### config.mk
export PLATFORM = ihp-sg13g2
export DESIGN_NAME = fp_round_pack_pipe
export DESIGN_NICKNAME = d
export VERILOG_FILES = /design/src/rtl/fp_round_pack_pipe.sv
export SDC_FILE = /design/constraint.sdc
export NUM_CORES = 1
export LEC_CHECK = 0
export ABC_AREA = 0
export BUFFER_PORTS_ARGS = -buffer_cell sg13g2_buf_2
export CORE_MARGIN = 25
export CORE_UTILIZATION = 50
export DETAILED_ROUTE_END_ITERATION = 12
export PLACE_DENSITY_LB_ADDON = 0.3
export SLEW_MARGIN = 20
export SYNTH_ARGS = -nofsm -noshare
export SYNTH_HDL_FRONTEND = slang
export SYNTH_SLANG_ARGS = --single-unit
### constraint.sdc
create_clock -name clk -period 3.18 [get_ports clk]
set_clock_uncertainty 0.15 [all_clocks]
set_input_delay 0 -clock clk [delete_from_list [all_inputs] [get_ports clk]]
set_output_delay 0 -clock clk [all_outputs]
set_load 0.005 [all_outputs]
### src/rtl/fp_round_pack_pipe.sv
// Two-stage IEEE-style round-and-pack pipeline: S1 picks the rounding increment and adds it
// to the fraction, S2 renormalises, range-checks, packs and registers the result.
module fp_round_pack_pipe #(
  parameter int EXP_W  = 8,
  parameter int FRAC_W = 23
) (
  input  logic                      clk,
  input  logic                      rst_n,
  input  logic                      in_valid,
  output logic                      in_ready,
  input  logic                      in_sign,
  input  logic [EXP_W+1:0]          in_exp,
  input  logic [FRAC_W-1:0]         in_frac,
  input  logic                      in_guard,
  input  logic                      in_round,
  input  logic                      in_sticky,
  input  logic [1:0]                in_class,
  input  logic [1:0]                in_rmode,
  output logic                      out_valid,
  input  logic                      out_ready,
  output logic [EXP_W+FRAC_W:0]     out_data,
  output logic [2:0]                out_flags
);

  localparam int XW = EXP_W + 3;

  typedef enum logic [1:0] {CLS_NORMAL = 2'b00, CLS_ZERO = 2'b01, CLS_INF = 2'b10, CLS_NAN = 2'b11} cls_e;
  typedef enum logic [1:0] {RM_RNE = 2'b00, RM_RTZ = 2'b01, RM_RUP = 2'b10, RM_RDN = 2'b11} rmode_e;

  localparam logic [EXP_W-1:0]        EXP_ONES  = '1;
  localparam logic [EXP_W-1:0]        EXP_MAXF  = {{(EXP_W-1){1'b1}}, 1'b0};
  localparam logic [FRAC_W-1:0]       FRAC_ONES = '1;
  localparam logic [FRAC_W-1:0]       FRAC_QNAN = {1'b1, {(FRAC_W-1){1'b0}}};
  localparam logic signed [XW-1:0]    EXP_MAX   = XW'((1 << EXP_W) - 2);
  localparam logic signed [XW-1:0]    EXP_MIN   = XW'(1);

  logic stall;
  logic advance;

  assign stall    = out_valid & ~out_ready;
  assign advance  = ~stall;
  // Forced high while in reset so upstream never sees a stall from stale output state.
  assign in_ready = ~rst_n | advance;

  // ---------------- Stage 1: increment and fraction add ----------------
  logic              grs;
  logic              inc;
  logic [FRAC_W:0]   frac_sum;

  assign grs = in_guard | in_round | in_sticky;

  // NOTE: combinational blocks use blocking '=' and assign every output a default first,
  // so no latch is inferred when a case arm leaves a signal untouched.
  always_comb begin
    inc = 1'b0;
    case (rmode_e'(in_rmode))
      RM_RNE: inc = in_guard & (in_frac[0] | in_round | in_sticky);
      RM_RTZ: inc = 1'b0;
      RM_RUP: inc = ~in_sign & grs;
      RM_RDN: inc = in_sign & grs;
      default: inc = 1'b0;
    endcase
  end

  assign frac_sum = {1'b0, in_frac} + {{FRAC_W{1'b0}}, inc};

  logic              s1_valid;
  logic              s1_sign;
  logic [EXP_W+1:0]  s1_exp;
  logic [FRAC_W:0]   s1_frac_sum;
  logic              s1_grs;
  cls_e              s1_class;
  rmode_e            s1_rmode;

  // NOTE: sequential state uses non-blocking '<='. Only the valid bits are reset; the payload
  // registers are qualified by valid and carry no reset, keeping the datapath flops cheap.
  always_ff @(posedge clk) begin
    if (!rst_n) begin
      s1_valid <= 1'b0;
    end else if (advance) begin
      s1_valid <= in_valid;
    end
  end

  always_ff @(posedge clk) begin
    if (advance && in_valid) begin
      s1_sign     <= in_sign;
      s1_exp      <= in_exp;
      s1_frac_sum <= frac_sum;
      s1_grs      <= grs;
      s1_class    <= cls_e'(in_class);
      s1_rmode    <= rmode_e'(in_rmode);
    end
  end

  // ---------------- Stage 2: exponent adjust, range check, pack ----------------
  logic                     carry;
  logic [FRAC_W-1:0]        frac_r;
  logic signed [XW-1:0]     exp_r;
  logic                     ovf;
  logic                     unf;
  logic                     to_inf;
  logic [EXP_W+FRAC_W:0]    res_data;
  logic [2:0]               res_flags;

  assign carry  = s1_frac_sum[FRAC_W];
  assign frac_r = carry ? '0 : s1_frac_sum[FRAC_W-1:0];
  assign exp_r  = $signed({s1_exp[EXP_W+1], s1_exp}) + $signed({{(XW-1){1'b0}}, carry});
  assign ovf    = exp_r > EXP_MAX;
  assign unf    = exp_r < EXP_MIN;

  // Overflow saturates to infinity only when the rounding direction points away from zero.
  assign to_inf = (s1_rmode == RM_RNE) ||
                  (s1_rmode == RM_RUP && !s1_sign) ||
                  (s1_rmode == RM_RDN && s1_sign);

  always_comb begin
    res_data  = '0;
    res_flags = '0;
    case (s1_class)
      CLS_ZERO: res_data = {s1_sign, {EXP_W{1'b0}}, {FRAC_W{1'b0}}};
      CLS_INF:  res_data = {s1_sign, EXP_ONES, {FRAC_W{1'b0}}};
      CLS_NAN:  res_data = {1'b0, EXP_ONES, FRAC_QNAN};
      default: begin
        if (ovf) begin
          res_flags = 3'b101;
          res_data  = to_inf ? {s1_sign, EXP_ONES, {FRAC_W{1'b0}}}
                             : {s1_sign, EXP_MAXF, FRAC_ONES};
        end else if (unf) begin
          res_flags = 3'b011;
          res_data  = {s1_sign, {EXP_W{1'b0}}, {FRAC_W{1'b0}}};
        end else begin
          res_flags = {2'b00, s1_grs};
          res_data  = {s1_sign, exp_r[EXP_W-1:0], frac_r};
        end
      end
    endcase
  end

  always_ff @(posedge clk) begin
    if (!rst_n) begin
      out_valid <= 1'b0;
      out_data  <= '0;
      out_flags <= '0;
    end else if (advance) begin
      out_valid <= s1_valid;
      if (s1_valid) begin
        out_data  <= res_data;
        out_flags <= res_flags;
      end
    end
  end

endmodule

# --- Yosys cells after proc, flatten, opt, wreduce, memory -nomap -nowiden ---
# Index checks and enable logic that the tools add are counted.
classes:
  addsub: 2
  magnitude_cmp: 2
  n_eq_ne: 8
  n_mux: 9
  bitwise: 13
  n_reduce_logical: 10
op_table:
  columns: ["op", "n"]
  rows:
  - ["$pmux W32 S3", 1]
  - ["$mux W31", 2]
  - ["$add A23 B1 Y24", 1]
  - ["$mux W24", 1]
  - ["$mux W23", 1]
  - ["$eq A2 B2 Y1 const B", 6]
  - ["$add A10 B2 Y11", 1]
  - ["$gt A11 B9 Y1 const B", 1]
  - ["$lt A11 B2 Y1 const B", 1]
  - ["$mux W3", 2]
  - ["$or A1 B1 Y1", 5]
  - ["$and A1 B1 Y1", 4]
  - ["$eq A2 B1 Y1 const B", 2]
  - ["$logic_not A2 Y1", 2]
  - ["$not A1 Y1", 4]
  - ["$pmux W1 S4", 1]
  - ["$logic_and A1 B1 Y1", 3]
  - ["$reduce_or A3 Y1", 1]
  - ["$logic_or A1 B1 Y1", 2]
  - ["$mux W2", 1]
  - ["$reduce_and A2 Y1", 1]
  - ["$logic_not A1 Y1", 1]
totals:
  regBits: 77
  inputBits: 45
  output_inout_bits: 37
  wordCells: 54

# --- Depth between registers and ports, before layout ---
depth:
  word_depth: 7
  ltp_mapped: 9
  mapped_depth_nobuf: 5

# --- Worst setup path after synthesis ---
# No wires, ideal clock.
synth_path:
  path_kind: "register -> register"
  from: "register s1_exp[1]"
  to: "register out_data[10]"
  setup_ns: 0.128
  t_arrival_ns: 1.223
  t_required_ns: 2.902
  setup_slack_ns: 1.678
  path_stages_with_launch: 10
  path_buffers: 4
  synth_period_minus_slack_ns: 1.502
  cell_sequence: "dfrbpq_1 > buf_16 > and4_1 > buf_8 > nand4_1 > a221oi_1 > buf_4 > buf_16 > a221oi_1 > nor3_2"
synth_between:
  elab_chain_len: 5
  word_cells_on_any_way: 6
  cone_classes: "1 x add/sub; 2 x order compare; 3 x mux"
synth_lines:
  columns: ["element", "line", "source"]
  rows:
  - ["start, declared", "69", "logic [EXP_W+1:0] s1_exp;"]
  - ["start signal, assigned", "88", "s1_exp <= in_exp;"]
  - ["$add A10 B2 Y11 (*)", "108", "assign exp_r = $signed({s1_exp[EXP_W+1], s1_exp}) + $signed({{(XW-1){1'b0}}, carry});"]
  - ["$lt A11 B2 Y1", "110", "assign unf = exp_r < EXP_MIN;"]
  - ["$mux W31", "129", "end else if (unf) begin"]
  - ["$mux W31 (*)", "125", "if (ovf) begin"]
  - ["$pmux W32 S3 (*)", "120", "case (s1_class)"]
  - ["end signal, assigned", "148", "out_data <= res_data;"]
  - ["end, declared", "21", "output logic [EXP_W+FRAC_W:0] out_data,"]
# Mark *: on every way between the ends. The rest lies on a longest branch, timed or not.
# A chain may end at the register's enable or synchronous reset.

# --- Worst setup path in the final report ---
layout_path:
  from: "input port in_sign"
  to: "register s1_frac_sum[11]"
layout_between:
  elab_chain_len: 4
  word_cells_on_any_way: 5
  cone_classes: "1 x add/sub; 1 x mux; 3 x bitwise"
layout_lines:
  columns: ["element", "line", "source"]
  rows:
  - ["start, declared", "11", "input logic in_sign,"]
  - ["$not A1 Y1", "59", "RM_RUP: inc = ~in_sign & grs;"]
  - ["$and A1 B1 Y1", "59", null]
  - ["$pmux W1 S4 (*)", "56", "case (rmode_e'(in_rmode))"]
  - ["$add A23 B1 Y24 (*)", "65", "assign frac_sum = {1'b0, in_frac} + {{FRAC_W{1'b0}}, inc};"]
  - ["end signal, assigned", "89", "s1_frac_sum <= frac_sum;"]
  - ["end, declared", "70", "logic [FRAC_W:0] s1_frac_sum;"]
# Marks and branches as above.

==> results.md <==
* Status: complete, but fails checks
* Failing checks: max-fanout violations
* Comb pwr share at 0.120
* Startpoint types: input port
* Num rows at 33
* Num CTS Buffers at 17
* Well tap count at 0
* Post-CTS Setup Repair Bufs at 0
* Initial antenna violation count at 0
* Synth Flop Type: dfrbpq_1
* Ports at a little over 80
* First-pass GRT wire length at 24.4 mm
* Vias at around 3700
* CP arrival at between 2000 and 2500 ps
* CTS Root Cell: buf_4
* RSZ-0062 raised after global routing: false
* DRT Pass-1 Iters at 4
* Multi-input gate area at 0.00347 mm2
* Routed Antenna Nets at 0
* CTS max path bufs at 2
* Top cell type's share of synthesized area at 0.470
* Critical R2R Launch: s1_exp[2]
* DR DRC count at 0
* Clk sink count at 77
* Top-count cell post-synth: dfrbpq_1
* Pint at 1.91 mW
* Clock power frac at 0.272
* Seq pwr share at 0.608
* Final net count at approximately 730
* Crit. End Element: register
* Busiest grt layer: Metal2
* CP Max Fanout at 8
* Detailed Place HPWL at ~12 mm
* CP Capture Point: s1_frac_sum[11]
* Worst VDD drop at 3.81 mV
* Main combinational cell family by area after synthesis: simple AND/OR/NAND/NOR gates
* Register area share after synthesis at 0.470
* Proportion of synthesized area in mux cells at 0.0432
* Final-layout fill cell count at 749
* Initial Utilization at 0.511
* CP bufs+invs at 5
* Final hold vios at 0
* Placer Congestion at ~0.53
* Max-Slew Margin vs Limit at 0.807
* Detailed Route WL at ~16 mm
* PortBufs at just over 80
* Post-Syn Area per Cell at 18.2 um2
* Register area at between 0.003 and 0.004 mm2
* Clk Latency, worst-skew pair at ~330 ps
* Max Freq at about 470 MHz
* Reg-to-Reg End: out_data[9]
* Required @ worst endpoint at around 3200 ps
* Chip Width at about 180 um
* Number of H-tree levels at 4
* Share of cells above drive strength 1 at 0.180
* Delay-heaviest family, CP: buffers and inverters
* TNS Setup at 0 ps
* Hold_ws at between 10 and 15 ps
* Metal3 Use GR at 0.110
* Top cells by area, synth: dfrbpq_1, buf_8, a221oi_1, mux2_1, nor3_2
* TritonCTS clock tree: built
* Vias in the first global route at 3885
* Worst Hold Class: in2reg
* Ys Warns at 1
* Die ar. at roughly 0.031 mm2
* Crit-path cells: dlygate4sd3_1 -> buf_2 -> a21o_1 -> a221oi_1 -> buf_1 -> buf_1 -> nand4_1 -> xor2_1 -> dlygate4sd3_1 -> o21ai_1
* DIE HEIGHT at 177 um
* GRT Total Usage at 0.0676
* # setup viols final at 0
* Maxcap violations at 0
* Synth Instances at 440
* R2R depth at 8
* Max-fanout violation count at 1
* Core footprint at 0.0157 mm2
* Slew at the pin with the worst max-slew slack at about 480 ps
* Synth Cell Area at between 0.008 and 0.009 mm2
* Antenna fix cells at 0
* CTS resizes at 0
* Max Slew Vio Count at 0
* Distinct cells, synth at 36
* Slowest CP cell: a221oi_1
* Compound-gate portion of the synthesized area at 0.137
* Crit share post-route at 0.665
* Area delta synth->final at 29.3%
* Sw frac at 0.179
* Pwr dens at roughly 220 mW/mm2
* Yosys reg bits at 77
* DR vias/cell at 5.46
* Area share of xor/xnor cells in the synthesized design at 0.0543
* Total grt overflow at 0
* Minimum clock period after layout at 2120 ps
* Metal2 GRT Util at 0.167
* Lkg Pwr at 408 nW
* Critical path class: in2reg
* Min-delay src: in_sticky
* Psw at between 0.4 and 0.5 mW
* Crit path from: in_sign
* Leading area contributor after synthesis: dfrbpq_1
* Clk slew on worst S/H paths at 30 ps
* Instance count on the critical path at 10
* Pin count of the biggest net entering global routing at 17
* Peak per-stage delay on the critical path at approximately 410 ps
* WL/cell at between 20 and 25 um
* Worst R2R Setup Slack at roughly 1100 ps
* Simple-gate share of the synthesized area at 0.198
* Synth top cells by count: dfrbpq_1, nand2_1, a21oi_1
* DR iter-0 viols at 135
* Metal4 Use GR at 0.000144
## timing repair
| action | in CTS | in global routing |
|---|---|---|
| hold buffers | 66 | 0 |
| endpoints found under the hold margin | 63 | 0 |
| setup endpoints to repair | 0 | 0 |
## power groups by stage
stage                     logic (mW)  registers, mW  clock network, mW
after detailed placement       0.225           1.43                  0
after global placement         0.220           1.43                  0
after global routing           0.310           1.42              0.681
after CTS                      0.278           1.42              0.642
final                          0.280           1.42              0.633
after floorplan                0.198           1.42                  0
## through the flow
stage	power (mW)	instances	area, um2	setup slack [ps]	utilization
after global placement	1.65	596	8880	1230	0.566
final	2.33	682	10400	1060	0.661
after CTS	2.34	682	10400	1090	0.661
after detailed placement	1.66	596	8880	1130	0.566
after global routing	2.41	682	10400	884	0.661
after floorplan	1.61	516	8570	1680	-
## worst reg2reg max path, stage delays in order, from the launching register on
cell and delay (ps):
dfrbpq_1 250, and4_1 230, nand4_1 220, a221oi_1 330, buf_1 200, buf_1 160
buf_1 200, a221oi_1 90, nor3_2 110
## state kept, by name, summed over array words and instances (netlist names)
register     flops
out_data        32
s1_frac_sum     24
s1_exp          10
out_flags        3
s1_class         2
s1_rmode         2
out_valid        1
s1_grs           1
s1_sign          1
s1_valid         1
## worst min-delay path by stage
| stage | slack (ps) | depth (start not counted) | endpoint |
|---|---|---|---|
| final | 10 | 6 | s1_frac_sum[0] |
| after CTS | 6 | 6 | s1_frac_sum[0] |
| after global routing | 40 | 6 | s1_frac_sum[0] |
| after global placement | 40 | 2 | s1_exp[8] |
| after floorplan | -60 | 2 | in_ready |
| after detailed placement | 40 | 2 | s1_class[1] |
## cell usage in the layout (no fill, tap or decap), types with 20 or more instances in the layout
cell type	n
a21oi_1	35
a221oi_1	26
buf_1	39
buf_2	81
dfrbpq_1	77
dlygate4sd3_1	66
nand2_1	44
nor2b_1	23
nor3_2	20
o21ai_1	34
tiehi	77
## cell type report
class                   count  share of cell area
inverters                  10             0.00595
clock buffers              17              0.0378
multi-input cells         312               0.335
flip-flops and latches     77               0.364
clock inverters             3             0.00158
tie cells                  77              0.0539
repair buffers            186               0.202
## cells by family (layout without fill, tap and decap cells)
family          Yosys count  after routing
simple gates            160            160
compound gates          103            103
flops                    77             77
buf+inv                  50            216
xor+xnor                 30             30
mux                      19             19
other cells               1             77
## routing by layer
metal	vias up	wire length, um
Metal1	2037	-
Metal2	1635	8250
Metal3	53	7140
Metal4	0	189
Metal5	-	0
No activity file was read; power rests on OpenSTA's default activity.
